--- src/rtl/mips_ctrl_pkg.sv ---
// Shared types and encodings for the multicycle MIPS control unit.
// Holds the state enum, opcode constants, datapath select encodings and the control word.
package mips_ctrl_pkg;

    typedef enum logic [3:0] {
        S_FETCH   = 4'd0,
        S_DECODE  = 4'd1,
        S_MEMADR  = 4'd2,
        S_MEMRD   = 4'd3,
        S_MEMWB   = 4'd4,
        S_MEMWR   = 4'd5,
        S_EXECUTE = 4'd6,
        S_ALUWB   = 4'd7,
        S_BRANCH  = 4'd8,
        S_ADDIEX  = 4'd9,
        S_ADDIWB  = 4'd10,
        S_JUMP    = 4'd11
    } state_t;

    localparam logic [5:0] OP_RTYPE = 6'b000000;
    localparam logic [5:0] OP_LW    = 6'b100011;
    localparam logic [5:0] OP_SW    = 6'b101011;
    localparam logic [5:0] OP_BEQ   = 6'b000100;
    localparam logic [5:0] OP_ADDI  = 6'b001000;
    localparam logic [5:0] OP_J     = 6'b000010;

    localparam logic [1:0] ALUOP_ADD   = 2'b00;
    localparam logic [1:0] ALUOP_SUB   = 2'b01;
    localparam logic [1:0] ALUOP_FUNCT = 2'b10;

    localparam logic [1:0] PCSRC_ALU    = 2'b00;
    localparam logic [1:0] PCSRC_ALUOUT = 2'b01;
    localparam logic [1:0] PCSRC_JUMP   = 2'b10;

    localparam logic [1:0] SRCB_REGB  = 2'b00;
    localparam logic [1:0] SRCB_FOUR  = 2'b01;
    localparam logic [1:0] SRCB_IMM   = 2'b10;
    localparam logic [1:0] SRCB_IMMSH = 2'b11;

    typedef struct packed {
        logic       mem_req;
        logic       iord;
        logic       irwrite;
        logic       pcwrite;
        logic       branch;
        logic [1:0] pcsrc;
        logic       alusrca;
        logic [1:0] alusrcb;
        logic [1:0] aluop;
        logic       regwrite;
        logic       regdst;
        logic       memtoreg;
        logic       memwrite;
    } ctrl_t;

    function automatic logic op_supported(input logic [5:0] op);
        return (op == OP_RTYPE) || (op == OP_LW) || (op == OP_SW) ||
               (op == OP_BEQ) || (op == OP_ADDI) || (op == OP_J);
    endfunction

endpackage

--- src/rtl/multicycle_controller_if.sv ---
// Controller <-> datapath bundle: opcode/memory status in, every select and enable out.
interface multicycle_controller_if;
    logic [5:0]  opcode;
    logic        mem_ready;
    logic        mem_req;
    logic        iord;
    logic        irwrite;
    logic        pcwrite;
    logic        branch;
    logic [1:0]  pcsrc;
    logic        alusrca;
    logic [1:0]  alusrcb;
    logic [1:0]  aluop;
    logic        regwrite;
    logic        regdst;
    logic        memtoreg;
    logic        memwrite;
    logic        illegal;
    logic [31:0] retired;

    modport master (
        input  opcode, mem_ready,
        output mem_req, iord, irwrite, pcwrite, branch, pcsrc, alusrca, alusrcb,
               aluop, regwrite, regdst, memtoreg, memwrite, illegal, retired
    );

    modport slave (
        output opcode, mem_ready,
        input  mem_req, iord, irwrite, pcwrite, branch, pcsrc, alusrca, alusrcb,
               aluop, regwrite, regdst, memtoreg, memwrite, illegal, retired
    );
endinterface

--- src/rtl/multicycle_output_decoder.sv ---
// Moore output decode: state (plus mem_ready in FETCH) to the datapath control word.
module multicycle_output_decoder
    import mips_ctrl_pkg::*;
(
    input  state_t state_i,
    input  logic   mem_ready_i,
    output ctrl_t  ctrl_o
);

    always_comb begin
        ctrl_o = '0;
        case (state_i)
            S_FETCH: begin
                ctrl_o.mem_req = 1'b1;
                ctrl_o.alusrcb = SRCB_FOUR;
                ctrl_o.aluop   = ALUOP_ADD;
                ctrl_o.pcsrc   = PCSRC_ALU;
                // IR and PC only commit on the cycle the fetch actually completes
                ctrl_o.irwrite = mem_ready_i;
                ctrl_o.pcwrite = mem_ready_i;
            end
            S_DECODE: begin
                ctrl_o.alusrcb = SRCB_IMMSH;
                ctrl_o.aluop   = ALUOP_ADD;
            end
            S_MEMADR, S_ADDIEX: begin
                ctrl_o.alusrca = 1'b1;
                ctrl_o.alusrcb = SRCB_IMM;
                ctrl_o.aluop   = ALUOP_ADD;
            end
            S_MEMRD: begin
                ctrl_o.mem_req = 1'b1;
                ctrl_o.iord    = 1'b1;
            end
            S_MEMWB: begin
                ctrl_o.regwrite = 1'b1;
                ctrl_o.memtoreg = 1'b1;
            end
            S_MEMWR: begin
                ctrl_o.mem_req  = 1'b1;
                ctrl_o.iord     = 1'b1;
                ctrl_o.memwrite = 1'b1;
            end
            S_EXECUTE: begin
                ctrl_o.alusrca = 1'b1;
                ctrl_o.alusrcb = SRCB_REGB;
                ctrl_o.aluop   = ALUOP_FUNCT;
            end
            S_ALUWB: begin
                ctrl_o.regwrite = 1'b1;
                ctrl_o.regdst   = 1'b1;
            end
            S_BRANCH: begin
                ctrl_o.alusrca = 1'b1;
                ctrl_o.alusrcb = SRCB_REGB;
                ctrl_o.aluop   = ALUOP_SUB;
                ctrl_o.pcsrc   = PCSRC_ALUOUT;
                ctrl_o.branch  = 1'b1;
            end
            S_ADDIWB: begin
                ctrl_o.regwrite = 1'b1;
            end
            S_JUMP: begin
                ctrl_o.pcsrc   = PCSRC_JUMP;
                ctrl_o.pcwrite = 1'b1;
            end
            default: ctrl_o = '0;
        endcase
    end

endmodule

--- src/rtl/multicycle_controller.sv ---
// Multicycle MIPS control FSM: state register, next-state logic and retired-instruction counter.
module multicycle_controller
    import mips_ctrl_pkg::*;
(
    input  logic                   clk,
    input  logic                   reset_n,
    multicycle_controller_if.master bus
);

    state_t      state_q, state_d;
    logic [31:0] retired_q, retired_d;
    logic        retire;
    ctrl_t       ctrl_raw, ctrl;

    always_ff @(posedge clk or negedge reset_n) begin
        if (!reset_n) begin
            state_q   <= S_FETCH;
            retired_q <= '0;
        end else begin
            state_q   <= state_d;
            retired_q <= retired_d;
        end
    end

    always_comb begin
        state_d = state_q;
        case (state_q)
            S_FETCH:   if (bus.mem_ready) state_d = S_DECODE;
            S_DECODE: begin
                case (bus.opcode)
                    OP_LW, OP_SW: state_d = S_MEMADR;
                    OP_RTYPE:     state_d = S_EXECUTE;
                    OP_BEQ:       state_d = S_BRANCH;
                    OP_ADDI:      state_d = S_ADDIEX;
                    OP_J:         state_d = S_JUMP;
                    default:      state_d = S_FETCH;
                endcase
            end
            S_MEMADR:  state_d = (bus.opcode == OP_SW) ? S_MEMWR : S_MEMRD;
            S_MEMRD:   if (bus.mem_ready) state_d = S_MEMWB;
            S_MEMWR:   if (bus.mem_ready) state_d = S_FETCH;
            S_EXECUTE: state_d = S_ALUWB;
            S_ADDIEX:  state_d = S_ADDIWB;
            default:   state_d = S_FETCH;
        endcase
    end

    // Only real completions count; DECODE -> FETCH on an illegal opcode does not.
    always_comb begin
        retire    = (state_d == S_FETCH) &&
                    (state_q inside {S_MEMWB, S_MEMWR, S_ALUWB, S_BRANCH, S_ADDIWB, S_JUMP});
        retired_d = retire ? retired_q + 32'd1 : retired_q;
    end

    multicycle_output_decoder u_dec (
        .state_i     (state_q),
        .mem_ready_i (bus.mem_ready),
        .ctrl_o      (ctrl_raw)
    );

    // State sits in FETCH during reset, so the control word is masked explicitly.
    assign ctrl = reset_n ? ctrl_raw : '0;

    assign bus.mem_req  = ctrl.mem_req;
    assign bus.iord     = ctrl.iord;
    assign bus.irwrite  = ctrl.irwrite;
    assign bus.pcwrite  = ctrl.pcwrite;
    assign bus.branch   = ctrl.branch;
    assign bus.pcsrc    = ctrl.pcsrc;
    assign bus.alusrca  = ctrl.alusrca;
    assign bus.alusrcb  = ctrl.alusrcb;
    assign bus.aluop    = ctrl.aluop;
    assign bus.regwrite = ctrl.regwrite;
    assign bus.regdst   = ctrl.regdst;
    assign bus.memtoreg = ctrl.memtoreg;
    assign bus.memwrite = ctrl.memwrite;
    assign bus.illegal  = reset_n && (state_q == S_DECODE) && !op_supported(bus.opcode);
    assign bus.retired  = retired_q;

endmodule
--- src/flat_wrapper.sv ---
// flat-port wrapper written by rule: the top's interface ports become plain ports
module multicycle_controller_flat import mips_ctrl_pkg::*;
  (clk, reset_n, bus_opcode, bus_mem_ready, bus_mem_req, bus_iord, bus_irwrite, bus_pcwrite, bus_branch, bus_pcsrc, bus_alusrca, bus_alusrcb, bus_aluop, bus_regwrite, bus_regdst, bus_memtoreg, bus_memwrite, bus_illegal, bus_retired);
  multicycle_controller_if bus_i ();
  input  logic clk;
  input  logic reset_n;
  input wire logic [$bits(bus_i.opcode)-1:0] bus_opcode;
  input wire logic [$bits(bus_i.mem_ready)-1:0] bus_mem_ready;
  output wire logic [$bits(bus_i.mem_req)-1:0] bus_mem_req;
  output wire logic [$bits(bus_i.iord)-1:0] bus_iord;
  output wire logic [$bits(bus_i.irwrite)-1:0] bus_irwrite;
  output wire logic [$bits(bus_i.pcwrite)-1:0] bus_pcwrite;
  output wire logic [$bits(bus_i.branch)-1:0] bus_branch;
  output wire logic [$bits(bus_i.pcsrc)-1:0] bus_pcsrc;
  output wire logic [$bits(bus_i.alusrca)-1:0] bus_alusrca;
  output wire logic [$bits(bus_i.alusrcb)-1:0] bus_alusrcb;
  output wire logic [$bits(bus_i.aluop)-1:0] bus_aluop;
  output wire logic [$bits(bus_i.regwrite)-1:0] bus_regwrite;
  output wire logic [$bits(bus_i.regdst)-1:0] bus_regdst;
  output wire logic [$bits(bus_i.memtoreg)-1:0] bus_memtoreg;
  output wire logic [$bits(bus_i.memwrite)-1:0] bus_memwrite;
  output wire logic [$bits(bus_i.illegal)-1:0] bus_illegal;
  output wire logic [$bits(bus_i.retired)-1:0] bus_retired;
  assign bus_i.opcode = bus_opcode;
  assign bus_i.mem_ready = bus_mem_ready;
  assign bus_mem_req = bus_i.mem_req;
  assign bus_iord = bus_i.iord;
  assign bus_irwrite = bus_i.irwrite;
  assign bus_pcwrite = bus_i.pcwrite;
  assign bus_branch = bus_i.branch;
  assign bus_pcsrc = bus_i.pcsrc;
  assign bus_alusrca = bus_i.alusrca;
  assign bus_alusrcb = bus_i.alusrcb;
  assign bus_aluop = bus_i.aluop;
  assign bus_regwrite = bus_i.regwrite;
  assign bus_regdst = bus_i.regdst;
  assign bus_memtoreg = bus_i.memtoreg;
  assign bus_memwrite = bus_i.memwrite;
  assign bus_illegal = bus_i.illegal;
  assign bus_retired = bus_i.retired;
  multicycle_controller u_core (.clk(clk), .reset_n(reset_n), .bus(bus_i));
endmodule
--- config.mk ---
export PLATFORM = ihp-sg13g2
export DESIGN_NAME = multicycle_controller_flat
export DESIGN_NICKNAME = d
export VERILOG_FILES = /design/src/rtl/mips_ctrl_pkg.sv /design/src/rtl/multicycle_controller_if.sv /design/src/rtl/multicycle_output_decoder.sv /design/src/rtl/multicycle_controller.sv /design/src/flat_wrapper.sv
export SDC_FILE = /design/constraint.sdc
export NUM_CORES = 1
export LEC_CHECK = 0
export ABC_AREA = 0
export BUFFER_PORTS_ARGS = -buffer_cell sg13g2_buf_4
export CORE_MARGIN = 20
export CORE_UTILIZATION = 54
export CTS_BUF_LIST = sg13g2_buf_4 sg13g2_buf_8
export CTS_CLUSTER_SIZE = 4
export DETAILED_ROUTE_END_ITERATION = 8
export HOLD_SLACK_MARGIN = 0.03
export MAX_ROUTING_LAYER = Metal4
export PLACE_DENSITY_LB_ADDON = 0.2
export SLEW_MARGIN = 20
export SYNTH_ARGS = -nofsm -noshare
export SYNTH_HDL_FRONTEND = slang
export SYNTH_SLANG_ARGS = --single-unit
--- constraint.sdc ---
create_clock -name clk -period 1.55 [get_ports clk]
set_input_delay 0.2325 -clock clk [delete_from_list [all_inputs] [get_ports clk]]
set_output_delay 0.2325 -clock clk [all_outputs]
set_load 0.01 [all_outputs]
* Word level (Yosys, flattened, before mapping)
Cells that the tools add are included.
Widths: inputs -> output; s select.
** Word-level totals
- Logic and storage cells :: 57
- Output and inout bits :: 49
- Register bits :: 36
** Cells by class
- Eq/ne operators :: 16
- $add $sub $neg :: 1
- Reductions and logical operators :: 19
- Multiplexer cells :: 19
** Operators by type and width (count)
- $pmux 4 s5 :: 2
- $add 32x1->32 const B :: 1
- $pmux 4 s7 :: 1
- $eq 4x3->1 const B :: 4
- $eq 4x4->1 const B :: 4
- $mux 16 :: 1
- $eq 6x6->1 const B :: 2
- $mux 4 :: 3
- $mux 1 :: 9
- $eq 4x2->1 const B :: 2
- $logic_not 4->1 :: 2
- $eq 6x2->1 const B :: 1
- $eq 6x3->1 const B :: 1
- $eq 6x4->1 const B :: 1
- $logic_not 6->1 :: 1
- $reduce_bool 6->1 :: 1
- $reduce_or 2->1 :: 3
- $reduce_or 3->1 :: 2
- $logic_or 1x1->1 :: 5
- $eq 4x1->1 const B :: 1
- $pmux 2 s2 :: 1
- $reduce_or 4->1 :: 1
- $logic_and 1x1->1 :: 3
- $mux 3 :: 1
- other kinds (2) :: 2

* Longest topological paths before layout
Gate-level depths: netlist (run 1).
- Depth after elaboration :: 8
- Mapped depth :: 8

* Hierarchy
Synthesis (run 1) repeated with hierarchy kept, for this count alone.
** Second synthesis, totals
- Cell total of the unflattened synthesis :: 216
- Area, all modules :: 3815.6 µm²
** By module, submodules not included
- multicycle_controller :: area each 3420.0 µm², times used 1, cells each 182
- multicycle_output_decoder :: area each 395.5 µm², times used 1, cells each 34

* Worst setup path after synthesis (run 1)
No wires, ideal clock.
- Path kind :: reg2reg
- Start :: register u_core.retired_q[9], in the netlist u_core.bus.retired[9]
- End :: register u_core.retired_q[29], in the netlist u_core.bus.retired[29]
- Stages on the path, launching flop included :: 7
- Setup slack :: 0.297 ns
- Setup time :: 0.124 ns
- Arrival time :: 1.130 ns
- Required time :: 1.426 ns
- Clock period less this slack :: 1.253 ns
- Cell sequence :: dfrbpq_1 -> and4_2 -> and3_2 -> and4_2 -> buf_8 -> nand4_1 -> xnor2_1
** On the way
- Longest elaborated chain between the ends :: 1
** RTL lines
- from (decl) :: line multicycle_controller.sv:11 : logic [31:0] retired_q, retired_d;
- from (signal assigned) :: line multicycle_controller.sv:21 : retired_q <= retired_d;
- $add 32x1->32 :: line multicycle_controller.sv:52 : retired_d = retire ? retired_q + 32'd1 : retired_q;
Every way passes these cells.
A chain may end at the register's enable or synchronous reset.

* Worst setup path in the final report (run 1)
- Start :: register u_core.retired_q[8], in the netlist u_core.bus.retired[8]
- End :: register u_core.retired_q[27], in the netlist u_core.bus.retired[27]
The elaborated chain is that of the path after synthesis.

==> flow_summary.html, run 1 <==
<table>
<tr><th>Metric</th><th>Value</th></tr>
<tr><th colspan="2">Route</th></tr>
<tr><td>Metal2 WL</td><td>about 3.7 mm</td></tr>
<tr><td>Via-to-Cell Ratio</td><td>around 5.7</td></tr>
<tr><td>DR WL Metal4</td><td>approximately 38 microns</td></tr>
<tr><td>Via count</td><td>between 1.5k and 2k</td></tr>
<tr><td>Routed length on Metal3</td><td>around 2.8 mm</td></tr>
<tr><td>WL per Instance</td><td>between 20 and 25 microns</td></tr>
<tr><td>1st-iter DRT viols</td><td>just over 70</td></tr>
<tr><td>Remaining DRCs</td><td>0</td></tr>
<tr><td>Antenna viol nets, final</td><td>0</td></tr>
<tr><td>Detailed-router iteration count before antenna repair</td><td>5</td></tr>
<tr><td>Overall routed net length</td><td>between 6 and 7 mm</td></tr>
<tr><th colspan="2">Final layout</th></tr>
<tr><td>Final std cell area, no fill</td><td>about 0.0045 sq mm</td></tr>
<tr><td>Layout-stage area growth over the synthesis result</td><td>27.5%</td></tr>
<tr><td>Area of combinational cells with multiple inputs</td><td>roughly 0.0016 sq mm</td></tr>
<tr><td>Share of cells above drive strength 1</td><td>26.3%</td></tr>
<tr><td>Register area</td><td>around 0.0018 sq mm</td></tr>
<tr><td>Filler cell count</td><td>between 200 and 300</td></tr>
<tr><td>Count of nets after finishing</td><td>roughly 280</td></tr>
<tr><td>ANT cells</td><td>0</td></tr>
<tr><th colspan="2">Timing</th></tr>
<tr><td>Final worst hold slack</td><td>0.272 ns</td></tr>
<tr><td>Final critical-path share of the clock period</td><td>about 93%</td></tr>
<tr><td>Setup ws final</td><td>0.112 ns</td></tr>
<tr><td>Setup total negative slack</td><td>0 ns</td></tr>
<tr><td>Setup repair after global routing missed its margin</td><td>false</td></tr>
<tr><td>Count of final setup violators</td><td>0</td></tr>
<tr><td>Normalized max-slew margin</td><td>around 90%</td></tr>
<tr><td>Number of max-fanout violations in the final report</td><td>0</td></tr>
<tr><td>Shortest period the worst path allows</td><td>1.44 ns</td></tr>
<tr><td>Worst-Margin Slew</td><td>between 0.3 and 0.4 ns</td></tr>
<tr><td>Top achievable clock speed</td><td>~700 MHz</td></tr>
<tr><td>Number of max-slew violations in the final report</td><td>0</td></tr>
<tr><td>Worst clock skew</td><td>roughly 0.0041 ns</td></tr>
<tr><td>Number of endpoints with negative hold slack in the final report</td><td>0</td></tr>
<tr><th colspan="2">Die</th></tr>
<tr><td>Total Die Area</td><td>between 0.01 and 0.015 sq mm</td></tr>
<tr><td>Starting utilization of the core area</td><td>between 50% and 60%</td></tr>
<tr><td>Vertical die dimension</td><td>around 120 microns</td></tr>
<tr><td>Taps Inserted</td><td>0</td></tr>
<tr><td>Cell Rows</td><td>20</td></tr>
<tr><td>Die X</td><td>about 120 microns</td></tr>
<tr><td>I/O pin total</td><td>58</td></tr>
<tr><td>Area of the core</td><td>0.00610 sq mm</td></tr>
<tr><th colspan="2">Yosys</th></tr>
<tr><td>Sequential-to-total area share from yosys stat</td><td>~50%</td></tr>
<tr><td>Most repeated cell in the gate-level netlist after synthesis</td><td>sg13g2_dfrbpq_1</td></tr>
<tr><td>Synth Instances</td><td>approximately 200</td></tr>
<tr><td>Number of distinct library cell variants in the gate-level netlist after synthesis</td><td>30</td></tr>
<tr><td>Synth Register Bits</td><td>36</td></tr>
<tr><td>Cell area after synthesis</td><td>between 0.003 and 0.004 sq mm</td></tr>
<tr><td>Cells taking the most area after synthesis</td><td>sg13g2_dfrbpq_1 50%, sg13g2_xnor2_1 13%, sg13g2_nand3_1 3.6%</td></tr>
<tr><td>Yosys top cell by area</td><td>sg13g2_dfrbpq_1</td></tr>
<tr><td>Fraction of synthesized cell area taken by the top area cell type</td><td>about 50%</td></tr>
<tr><td>Post-Syn Nets</td><td>~210</td></tr>
<tr><td>Ys Warns</td><td>1</td></tr>
<tr><td>Main flop type after synthesis</td><td>sg13g2_dfrbpq_1</td></tr>
<tr><td>Most common library cells after synthesis</td><td>36 x sg13g2_dfrbpq_1, 31 x sg13g2_xnor2_1, 14 x sg13g2_nand3_1</td></tr>
<tr><td>Average instance area after synthesis</td><td>about 18 sq um</td></tr>
<tr><th colspan="2">CTS</th></tr>
<tr><td>Sinks on Clock Net</td><td>36</td></tr>
<tr><td>Clock buffer count from CTS</td><td>9</td></tr>
<tr><td>Postcts setup bufs</td><td>0</td></tr>
<tr><td>CTS tree</td><td>done</td></tr>
<tr><td>Max Buffers Root-to-Sink</td><td>2</td></tr>
<tr><td>Library cell used as clock root buffer</td><td>sg13g2_buf_4</td></tr>
<tr><td>Clock input transition at the sequential cells of the worst setup and hold paths</td><td>around 0.04 ns</td></tr>
<tr><td>H-tree depth reported by CTS</td><td>3</td></tr>
<tr><td>Clock latency of the later-clocked register in the worst-skew pair</td><td>0.22 ns</td></tr>
<tr><th colspan="2">Worst setup path</th></tr>
<tr><td>Most used cell along the critical path</td><td>sg13g2_and4_2</td></tr>
<tr><td>Stage delay of the slowest cell on the critical path</td><td>between 0.2 and 0.25 ns</td></tr>
<tr><td>Cells along the critical path</td><td>and4_2, and3_2, and4_2, buf_2, nand4_1, xnor2_1</td></tr>
<tr><td>Start-to-end type of the worst setup path</td><td>flip-flop to flip-flop</td></tr>
<tr><td>Dominant delay contributor by cell family on the critical path</td><td>simple AND/OR/NAND/NOR gates</td></tr>
<tr><td>Largest driver fanout on the critical path</td><td>8</td></tr>
<tr><td>CP max-delay cell</td><td>sg13g2_dfrbpq_1</td></tr>
<tr><td>Required time worst endpoint</td><td>~1.7 ns</td></tr>
<tr><td>Buf+Inv Stages, Crit Path</td><td>1</td></tr>
<tr><td>Endpoint class of the critical path</td><td>flip-flop</td></tr>
<tr><td>CP Launch Type</td><td>flip-flop</td></tr>
<tr><td>Signal arrival time at the worst endpoint</td><td>between 1.5 and 2 ns</td></tr>
<tr><th colspan="2">Place</th></tr>
<tr><td>Pre-CTS setup slack</td><td>0.118 ns</td></tr>
<tr><td>Weighted congestion at the end of routability-driven global placement</td><td>about 0.66</td></tr>
<tr><td>Dpl cell area</td><td>about 0.0044 sq mm</td></tr>
<tr><td>Post-DP HPWL</td><td>5.31 mm</td></tr>
<tr><td># port buffers</td><td>57</td></tr>
<tr><th colspan="2">Power and ir drop</th></tr>
<tr><td>Switching share of power</td><td>between 20 and 25%</td></tr>
<tr><td>Total internal power</td><td>1.86 mW</td></tr>
<tr><td>Switching component of the power</td><td>between 0.5 and 0.6 mW</td></tr>
<tr><td>P per Cell Area</td><td>roughly 530 mW/mm^2</td></tr>
<tr><td>Peak supply drop</td><td>3.68 mV</td></tr>
<tr><td>Leakage power figure</td><td>131 nW</td></tr>
<tr><td>Clock share of power</td><td>between 10% and 20%</td></tr>
<tr><td>Portion of total power attributed to combinational logic</td><td>21.6%</td></tr>
<tr><td>Final total power</td><td>about 2.4 mW</td></tr>
<tr><td>Flop pwr share</td><td>between 60% and 70%</td></tr>
<tr><th colspan="2">Global route</th></tr>
<tr><td>Global-route wire length before repair</td><td>~11 mm</td></tr>
<tr><td>GRT overflow</td><td>0</td></tr>
<tr><td>Global-route total usage across every layer</td><td>roughly a tenth</td></tr>
<tr><td>Initial antenna violation count</td><td>0</td></tr>
<tr><td>Vias in the first global route</td><td>1653</td></tr>
<tr><td>Most Used Layer, Global Route</td><td>Metal2</td></tr>
<tr><td>Metal4 global-route usage</td><td>0%</td></tr>
<tr><td>Metal2 track utilization from global routing</td><td>17.2%</td></tr>
<tr><td>Global-route Metal3 utilization</td><td>around a tenth</td></tr>
<tr><td>Largest net degree at the start of global routing</td><td>9</td></tr>
<tr><th colspan="2">Outcome</th></tr>
<tr><td>Run status</td><td>complete, no violations</td></tr>
<tr><th colspan="2">Worst hold path</th></tr>
<tr><td>Worst hold path class</td><td>input pin to flip-flop</td></tr>
<tr><th colspan="2">Flow run</th></tr>
<tr><td>Max-cap viol count</td><td>0</td></tr>
</table>
[path summary, 6_finish.rpt]
kind | cells after the start | slack [ns] | from | end
worst max register to register | 6 | 0.11 | u_core.bus.retired[8] | u_core.bus.retired[27]
worst min-delay path | 3 | 0.27 | bus_opcode[5] | u_core.state_q[3]
max in group asynchronous | 4 | 0.69 | reset_n | u_core.bus.retired[15]
min in group asynchronous | 2 | 0.33 | reset_n | u_core.bus.retired[4]
worst max-delay path | 6 | 0.11 | u_core.bus.retired[8] | u_core.bus.retired[27]
worst min register to register | 1 | 0.28 | u_core.bus.retired[31] | u_core.bus.retired[31]
[flip-flops by register name, indices dropped and copies added (netlist names)]
| signal | cells |
|---|---|
| u_core.bus.retired | 32 |
| u_core.state_q | 4 |
[cells in the final DEF (no fill, tap or decap)]
master,synthesis,layout
sg13g2_buf_4,0,66
sg13g2_buf_2,1,2
sg13g2_mux2_1,1,1
sg13g2_and3_1,7,7
sg13g2_nor3_1,6,5
sg13g2_nor4_1,1,1
sg13g2_xor2_1,5,5
sg13g2_and4_1,4,4
sg13g2_nand3_1,14,14
sg13g2_a22oi_1,2,2
sg13g2_and3_2,1,1
sg13g2_nor2_1,11,11
sg13g2_nand4_1,11,11
sg13g2_nand3b_1,1,1
sg13g2_buf_1,4,14
sg13g2_or2_1,2,2
sg13g2_inv_1,5,9
sg13g2_dfrbpq_1,36,36
sg13g2_nor2b_1,6,6
sg13g2_and4_2,2,2
sg13g2_a21oi_1,7,7
sg13g2_xnor2_1,31,31
sg13g2_and2_1,4,4
sg13g2_nand2_1,13,13
sg13g2_or3_1,1,1
sg13g2_or4_1,2,2
sg13g2_nand2b_1,5,5
sg13g2_o21ai_1,7,7
sg13g2_a221oi_1,1,1
sg13g2_a21o_1,2,2
sg13g2_nor3_2,0,1
[cells by family (layout without fill, tap and decap cells)]
logic type	Yosys count	count (layout)	share of synthesized area, %
simple gates	91	91	25.1
xor+xnor	36	36	14.8
compound gates	19	19	5.33
buf+inv	14	91	4.51
flops	36	36	49.8
mux	1	1	0.513
[worst min-delay path, cell delays in order]
cell and delay, ns:
sg13g2_buf_4 0.07, sg13g2_or4_1 0.09, sg13g2_a21oi_1 0.07
[routing by layer]
metal   share of wire (%)  vias to the layer above
Metal3                 43                       11
Metal1                  -                      867
Metal4               0.57                        0
Metal2                 56                      691
Metal5                  0                        -
[stage by stage]
stage / std cells / util [%]
2_1_floorplan: 197 / -
3_3_place_gp: 261 / 71.4
3_5_place_dp: 261 / 71.4
4_1_cts: 274 / 73.9
5_1_grt: 274 / 74.0
6_report: 274 / 74.0
[power groups by stage]
stage | registers [mW] | logic, mW | clock network (mW)
after floorplan | 1.44 | 0.287 | 0
after global placement | 1.45 | 0.508 | 0
after detailed placement | 1.46 | 0.517 | 0
after CTS | 1.44 | 0.521 | 0.443
after global routing | 1.45 | 0.569 | 0.477
final | 1.44 | 0.516 | 0.432
[area by class of cell]
class / instances / share of cell area (%)
clock buffers: 9 / 2.89
clock inverters: 4 / 0.482
inverters: 5 / 0.603
multi-input cells: 147 / 36.0
flip-flops and latches: 36 / 39.1
repair buffers: 73 / 21.0
[timing repair]
action	CTS	global route
hold buffers	0	0
resized for setup	0	3
setup endpoints to repair	0	3
Note: power is estimated with default switching activity, not from simulation.
==> run 2, diff against run 1 <==
Settings changed: CORE_ASPECT_RATIO from default to 1.4.
Clock period 1.55 ns to 1.4 ns, I/O delays scaled along.
==> run 2 against run 1 <==
Net effect: flip-flop and latch count unchanged; sequential power increased by 10%; cell area increased by 2.0%; via count increased by 3.1%; worst setup slack got worse by 0.042 ns; power increased by 12%; register-to-register slack got worse by 0.04 ns; largest power group unchanged; highest routed layer unchanged.
==> flow_summary.html, run 2 (synthesis gave the netlist of run 1 again) <==
<table>
<tr><th>Metric</th><th>Value</th></tr>
<tr><th colspan="2">Worst setup path</th></tr>
<tr><td>CP max-delay cell</td><td>sg13g2_and4_2</td></tr>
<tr><td>Signal arrival time at the worst endpoint</td><td>1.42 ns</td></tr>
<tr><td>CP Launch Type</td><td>flip-flop</td></tr>
<tr><td>Required time worst endpoint</td><td>1.49 ns</td></tr>
<tr><td>Start-to-end type of the worst setup path</td><td>flip-flop to flip-flop</td></tr>
<tr><td>Dominant delay contributor by cell family on the critical path</td><td>simple AND/OR/NAND/NOR gates</td></tr>
<tr><td>Buf+Inv Stages, Crit Path</td><td>1</td></tr>
<tr><td>Largest driver fanout on the critical path</td><td>8</td></tr>
<tr><td>Endpoint class of the critical path</td><td>flip-flop</td></tr>
<tr><td>Most used cell along the critical path</td><td>sg13g2_and4_2</td></tr>
<tr><td>Cells along the critical path</td><td>and4_2, and3_2, and4_2, buf_8, nand4_1, xnor2_1</td></tr>
<tr><td>Stage delay of the slowest cell on the critical path</td><td>roughly 0.23 ns</td></tr>
<tr><th colspan="2">Final layout</th></tr>
<tr><td>Number of flip-flops in the largest register</td><td>32</td></tr>
<tr><td>Final standard cell count with taps included and fillers excluded</td><td>roughly 280</td></tr>
<tr><td>ANT cells</td><td>0</td></tr>
<tr><td>Filler cell count</td><td>a little under 300</td></tr>
<tr><td>Commonest non-fill, non-tap cell in the layout</td><td>sg13g2_buf_4</td></tr>
<tr><td>Count of nets after finishing</td><td>~290</td></tr>
<tr><td>Share of cells above drive strength 1</td><td>29.2%</td></tr>
<tr><td>Layout-stage area growth over the synthesis result</td><td>30.1%</td></tr>
<tr><td>Commonest cells after routing, fill and taps aside</td><td>67 x sg13g2_buf_4, 33 x sg13g2_dfrbpq_1, 31 x sg13g2_xnor2_1, 16 x sg13g2_buf_1, 14 x sg13g2_nand3_1</td></tr>
<tr><th colspan="2">Power and ir drop</th></tr>
<tr><td>Final total power</td><td>about 2.7 mW</td></tr>
<tr><td>P per Cell Area</td><td>579 mW/mm^2</td></tr>
<tr><td>Peak supply drop</td><td>roughly 10 mV</td></tr>
<tr><td>Leakage power figure</td><td>130 nW</td></tr>
<tr><th colspan="2">CTS</th></tr>
<tr><td>Clock buffer count from CTS</td><td>9</td></tr>
<tr><td>Total of hold buffers inserted after clock tree synthesis</td><td>0</td></tr>
<tr><td>CTS tree</td><td>done</td></tr>
<tr><td>Max Buffers Root-to-Sink</td><td>2</td></tr>
<tr><td>Postcts setup bufs</td><td>0</td></tr>
<tr><td>H-tree depth reported by CTS</td><td>3</td></tr>
<tr><td>Library cell used as clock root buffer</td><td>sg13g2_buf_4</td></tr>
<tr><td>Clock input transition at the sequential cells of the worst setup and hold paths</td><td>~0.04 ns</td></tr>
<tr><td>Sinks on Clock Net</td><td>36</td></tr>
<tr><td>Clock latency of the later-clocked register in the worst-skew pair</td><td>0.21 ns</td></tr>
<tr><th colspan="2">Die</th></tr>
<tr><td>Area of the core</td><td>just over 0.006 sq mm</td></tr>
<tr><td>Taps Inserted</td><td>0</td></tr>
<tr><td>I/O pin total</td><td>58</td></tr>
<tr><td>Starting utilization of the core area</td><td>between 50 and 60%</td></tr>
<tr><td>Cell Rows</td><td>24</td></tr>
<tr><td>Vertical die dimension</td><td>~140 microns</td></tr>
<tr><td>Total Die Area</td><td>~0.015 sq mm</td></tr>
<tr><td>Die X</td><td>108 microns</td></tr>
<tr><th colspan="2">Timing</th></tr>
<tr><td>Number of endpoints with negative hold slack in the final report</td><td>0</td></tr>
<tr><td>Setup repair after global routing missed its margin</td><td>false</td></tr>
<tr><td>Number of max-fanout violations in the final report</td><td>0</td></tr>
<tr><td>Worst-Margin Slew</td><td>0.205 ns</td></tr>
<tr><td>Normalized max-slew margin</td><td>91.8%</td></tr>
<tr><td>Number of max-slew violations in the final report</td><td>0</td></tr>
<tr><td>Setup total negative slack</td><td>0 ns</td></tr>
<tr><td>Top achievable clock speed</td><td>752 MHz</td></tr>
<tr><td>Setup ws final</td><td>approximately 0.07 ns</td></tr>
<tr><td>Final critical-path share of the clock period</td><td>a little over nine tenths</td></tr>
<tr><td>Worst clock skew</td><td>between 0.004 and 0.005 ns</td></tr>
<tr><td>Shortest period the worst path allows</td><td>approximately 1.3 ns</td></tr>
<tr><td>Count of final setup violators</td><td>0</td></tr>
<tr><th colspan="2">Route</th></tr>
<tr><td>Remaining DRCs</td><td>0</td></tr>
<tr><td>Metal2 WL</td><td>3.73 mm</td></tr>
<tr><td>Detailed-router iteration count before antenna repair</td><td>4</td></tr>
<tr><td>Routed length on Metal3</td><td>about 2.6 mm</td></tr>
<tr><td>Via-to-Cell Ratio</td><td>5.75</td></tr>
<tr><td>Antenna viol nets, final</td><td>0</td></tr>
<tr><td>1st-iter DRT viols</td><td>just over 80</td></tr>
<tr><td>DR WL Metal4</td><td>between 100 and 150 microns</td></tr>
<tr><td>Via count</td><td>about 1.6k</td></tr>
<tr><td>Overall routed net length</td><td>about 6.5 mm</td></tr>
<tr><td>WL per Instance</td><td>around 23 microns</td></tr>
<tr><th colspan="2">Outcome</th></tr>
<tr><td>Run status</td><td>complete, no violations</td></tr>
<tr><th colspan="2">Worst hold path</th></tr>
<tr><td>Worst hold path class</td><td>input pin to flip-flop</td></tr>
<tr><th colspan="2">Flow run</th></tr>
<tr><td>Max-cap viol count</td><td>0</td></tr>
<tr><th colspan="2">Place</th></tr>
<tr><td>Placed insts</td><td>~270</td></tr>
<tr><td>Pre-CTS setup slack</td><td>0.0663 ns</td></tr>
<tr><td># port buffers</td><td>between 50 and 60</td></tr>
<tr><td>Weighted congestion at the end of routability-driven global placement</td><td>0.659</td></tr>
<tr><td>Post-DP HPWL</td><td>5.36 mm</td></tr>
<tr><th colspan="2">Global route</th></tr>
<tr><td>GRT overflow</td><td>0</td></tr>
<tr><td>Largest net degree at the start of global routing</td><td>9</td></tr>
<tr><td>Vias in the first global route</td><td>1603</td></tr>
<tr><td>Global-route wire length before repair</td><td>10.3 mm</td></tr>
<tr><td>Initial antenna violation count</td><td>0</td></tr>
<tr><td>Global-route total usage across every layer</td><td>a little under a tenth</td></tr>
</table>
==> run 2: worst paths after layout <==
kind,slack (ns),start,cells past startpoint,end
worst max-delay path,0.07,u_core.bus.retired[11],6,u_core.bus.retired[30]
worst min-delay path,0.25,bus_opcode[5],3,u_core.state_q[3]
worst max register to register,0.07,u_core.bus.retired[11],6,u_core.bus.retired[30]
worst min register to register,0.29,u_core.bus.retired[31],1,u_core.bus.retired[31]
max in group asynchronous,0.49,reset_n,4,u_core.bus.retired[27]
min in group asynchronous,0.40,reset_n,2,u_core.bus.retired[5]
==> run 2: report_power, final <==
group          switching (mW)  internal [mW]
Combinational           0.293          0.312
Clock                   0.222          0.244
Sequential             0.0655           1.53
==> run 2: layout make-up <==
class,instances,area [sq um],share of cell area (%)
Timing Repair Buffer,80,1030,22.3
Clock inverter,4,21.8,0.473
Inverter,5,27.2,0.591
Clock buffer,9,131,2.84
Sequential cell,36,1770,38.4
Multi-Input combinational cell,147,1630,35.4
==> run 2: metal layers <==
layer | share of wire [%] | vias up | GRT usage (%)
Metal2 | 57 | 713 | 18.5
Metal5 | 0 | - | -
Metal3 | 41 | 26 | 8.73
Metal4 | 2.3 | 0 | 0
Metal1 | - | 878 | -
==> run 2: worst register-to-register path: cells and delay by family (launching register included) <==
kind / cells / stage delay (ns)
XOR/XNOR: 1 / 0.13
buffers and inverters: 1 / 0.11
AND/OR/NAND/NOR: 4 / 0.76
flip-flops: 1 / 0.21
==> run 2: stage by stage <==
step | area, sq um | hold slack (ns) | util (%)
after global routing | 4600 | 0.252 | 74.5
after detailed placement | 4420 | 0.283 | 71.5
final | 4600 | 0.252 | 74.5
after global placement | 4420 | 0.273 | 71.5
after CTS | 4580 | 0.245 | 74.1
after floorplan | 3540 | 0.285 | -
==> run 2: what timing repair did <==
action | CTS | global route
endpoints found under the setup margin | 3 | 12
gates resized for setup | 3 | 8
pin swaps | 0 | 1
==> run 3, diff against run 2 <==
Settings changed: CORE_ASPECT_RATIO 1.4 to default.
==> run 3 against run 2 <==
Net effect: cell area is 0.20% lower; fmax grew 0.56%; non-clock buffer count unchanged; clock skew up 0.0016 ns; via count is 0.31% higher; power is 0.51% higher.
==> flow_summary.html, run 3 (synthesis gave the netlist of run 1 again) <==
<table>
<tr><th>Metric</th><th>Value</th></tr>
<tr><th colspan="2">Outcome</th></tr>
<tr><td>Run status</td><td>complete, no violations</td></tr>
<tr><th colspan="2">Timing</th></tr>
<tr><td>Setup ws final</td><td>0.0772 ns</td></tr>
<tr><td>Normalized max-slew margin</td><td>roughly nine tenths</td></tr>
<tr><td>Worst clock skew</td><td>a little under 0.006 ns</td></tr>
<tr><td>Shortest period the worst path allows</td><td>about 1.3 ns</td></tr>
<tr><td>Worst-Margin Slew</td><td>between 0.2 and 0.3 ns</td></tr>
<tr><td>Setup total negative slack</td><td>0 ns</td></tr>
<tr><td>Setup repair after global routing missed its margin</td><td>false</td></tr>
<tr><td>Number of max-slew violations in the final report</td><td>0</td></tr>
<tr><td>Number of endpoints with negative hold slack in the final report</td><td>0</td></tr>
<tr><td>Top achievable clock speed</td><td>roughly 760 MHz</td></tr>
<tr><td>Number of max-fanout violations in the final report</td><td>0</td></tr>
<tr><td>Final critical-path share of the clock period</td><td>roughly 94%</td></tr>
<tr><td>Count of final setup violators</td><td>0</td></tr>
<tr><th colspan="2">Worst setup path</th></tr>
<tr><td>Largest driver fanout on the critical path</td><td>8</td></tr>
<tr><td>Required time worst endpoint</td><td>about 1.5 ns</td></tr>
<tr><td>CP Launch Type</td><td>flip-flop</td></tr>
<tr><td>Start-to-end type of the worst setup path</td><td>flip-flop to flip-flop</td></tr>
<tr><td>Endpoint class of the critical path</td><td>flip-flop</td></tr>
<tr><td>Signal arrival time at the worst endpoint</td><td>between 1 and 1.5 ns</td></tr>
<tr><td>Worst setup slack for register-to-register paths</td><td>between 0.07 and 0.08 ns</td></tr>
<tr><th colspan="2">CTS</th></tr>
<tr><td>Total of hold buffers inserted after clock tree synthesis</td><td>0</td></tr>
<tr><td>Sinks on Clock Net</td><td>36</td></tr>
<tr><td>Postcts setup bufs</td><td>0</td></tr>
<tr><td>Clock buffer count from CTS</td><td>9</td></tr>
<tr><td>Library cell used as clock root buffer</td><td>sg13g2_buf_4</td></tr>
<tr><td>Max Buffers Root-to-Sink</td><td>2</td></tr>
<tr><td>Clock input transition at the sequential cells of the worst setup and hold paths</td><td>0.04 ns</td></tr>
<tr><td>CTS tree</td><td>done</td></tr>
<tr><td>Clock latency of the later-clocked register in the worst-skew pair</td><td>approximately 0.22 ns</td></tr>
<tr><td>H-tree depth reported by CTS</td><td>3</td></tr>
<tr><th colspan="2">Die</th></tr>
<tr><td>Taps Inserted</td><td>0</td></tr>
<tr><td>Vertical die dimension</td><td>~120 microns</td></tr>
<tr><td>I/O pin total</td><td>58</td></tr>
<tr><td>Total Die Area</td><td>between 0.01 and 0.015 sq mm</td></tr>
<tr><td>Cell Rows</td><td>20</td></tr>
<tr><td>Die X</td><td>around 120 microns</td></tr>
<tr><td>Starting utilization of the core area</td><td>58.1%</td></tr>
<tr><td>Area of the core</td><td>approximately 0.0061 sq mm</td></tr>
<tr><th colspan="2">Worst hold path</th></tr>
<tr><td>Worst hold path class</td><td>input pin to flip-flop</td></tr>
<tr><th colspan="2">Final layout</th></tr>
<tr><td>Share of cells above drive strength 1</td><td>just under 30%</td></tr>
<tr><td>Final std cell area, no fill</td><td>0.00460 sq mm</td></tr>
<tr><td>Number of flip-flops in the largest register</td><td>32</td></tr>
<tr><td>Commonest non-fill, non-tap cell in the layout</td><td>sg13g2_buf_4</td></tr>
<tr><td>Layout-stage area growth over the synthesis result</td><td>29.8%</td></tr>
<tr><td>Count of nets after finishing</td><td>roughly 290</td></tr>
<tr><td>Commonest cells after routing, fill and taps aside</td><td>68 x sg13g2_buf_4, 32 x sg13g2_dfrbpq_1, 31 x sg13g2_xnor2_1, 16 x sg13g2_buf_1, 14 x sg13g2_nand3_1</td></tr>
<tr><td>ANT cells</td><td>0</td></tr>
<tr><td>Final Core Density</td><td>between 70% and 80%</td></tr>
<tr><th colspan="2">Place</th></tr>
<tr><td>Post-DP HPWL</td><td>between 5 and 6 mm</td></tr>
<tr><td>Pre-CTS setup slack</td><td>between 0.05 and 0.06 ns</td></tr>
<tr><td>Weighted congestion at the end of routability-driven global placement</td><td>roughly 0.66</td></tr>
<tr><td>Dpl cell area</td><td>between 0.004 and 0.005 sq mm</td></tr>
<tr><td># port buffers</td><td>57</td></tr>
<tr><th colspan="2">Route</th></tr>
<tr><td>Antenna viol nets, final</td><td>0</td></tr>
<tr><td>1st-iter DRT viols</td><td>~130</td></tr>
<tr><td>Detailed-router iteration count before antenna repair</td><td>4</td></tr>
<tr><td>Remaining DRCs</td><td>0</td></tr>
<tr><td>Via-to-Cell Ratio</td><td>5.77</td></tr>
<tr><td>WL per Instance</td><td>23.3 microns</td></tr>
<tr><td>Overall routed net length</td><td>~6.5 mm</td></tr>
<tr><td>Via count</td><td>between 1.5k and 2k</td></tr>
<tr><th colspan="2">Global route</th></tr>
<tr><td>GRT overflow</td><td>0</td></tr>
<tr><td>Global-route wire length before repair</td><td>approximately 11 mm</td></tr>
<tr><td>Largest net degree at the start of global routing</td><td>9</td></tr>
<tr><td>Global-route total usage across every layer</td><td>9.19%</td></tr>
<tr><td>Vias in the first global route</td><td>roughly 1.6k</td></tr>
<tr><td>Initial antenna violation count</td><td>0</td></tr>
<tr><th colspan="2">Power and ir drop</th></tr>
<tr><td>Peak supply drop</td><td>3.49 mV</td></tr>
<tr><td>P per Cell Area</td><td>slightly below 600 mW/mm^2</td></tr>
<tr><td>Leakage power figure</td><td>between 100 and 150 nW</td></tr>
<tr><th colspan="2">Flow run</th></tr>
<tr><td>Max-cap viol count</td><td>0</td></tr>
</table>
-- run 3: area by class of cell --
class | instances | area (sq um)
timing repair buffer | 80 | 1020
clock inverter | 4 | 21.8
clock buffer | 9 | 131
fill | 302 | 1500
multi-input combinational | 147 | 1630
inverter | 5 | 29.0
sequential | 36 | 1770
-- run 3: final timing paths --
path,start,endpoint,cells past startpoint
min in group asynchronous,reset_n,u_core.bus.retired[4],2
setup reg to reg,u_core.bus.retired[3],u_core.bus.retired[11],6
setup / recovery,u_core.bus.retired[3],u_core.bus.retired[11],6
hold / removal,bus_opcode[5],u_core.state_q[3],3
max in group asynchronous,reset_n,u_core.bus.retired[19],4
hold reg to reg,u_core.bus.retired[31],u_core.bus.retired[31],1
-- run 3: metrics by stage --
step           total power, mW  hold WS [ns]  std cells
6_report                  2.68         0.231        281
4_1_cts                   2.68         0.224        281
5_1_grt                   2.80         0.224        281
3_3_place_gp              2.19         0.275        268
2_1_floorplan             1.91         0.285        197
3_5_place_dp              2.21         0.276        268
-- run 3: metal layers --
layer / GRT usage, % / wire length (microns) / vias up
Metal1: - / - / 878
Metal2: 17.7 / 3710 / 726
Metal3: 9.68 / 2780 / 18
Metal4: 0 / 52 / 0
Metal5: - / 0 / -
-- run 3: power breakdown --
group | total, mW | internal [mW] | switching [mW]
clock network | 0.472 | 0.244 | 0.228
logic | 0.610 | 0.313 | 0.297
registers | 1.60 | 1.53 | 0.0671
-- run 3: worst max-delay path, stage by stage, from the launching register on --
cell             delay, ns
sg13g2_dfrbpq_1       0.22
sg13g2_and3_1         0.16
sg13g2_and4_1         0.20
sg13g2_and4_2         0.23
sg13g2_buf_4          0.13
sg13g2_nand4_1        0.14
sg13g2_xnor2_1        0.12
-- run 3: what timing repair did --
action	CTS	global route
endpoints found under the setup margin	2	13
hold endpoints to repair	0	0
gates resized for setup	2	11
pin swaps	0	2
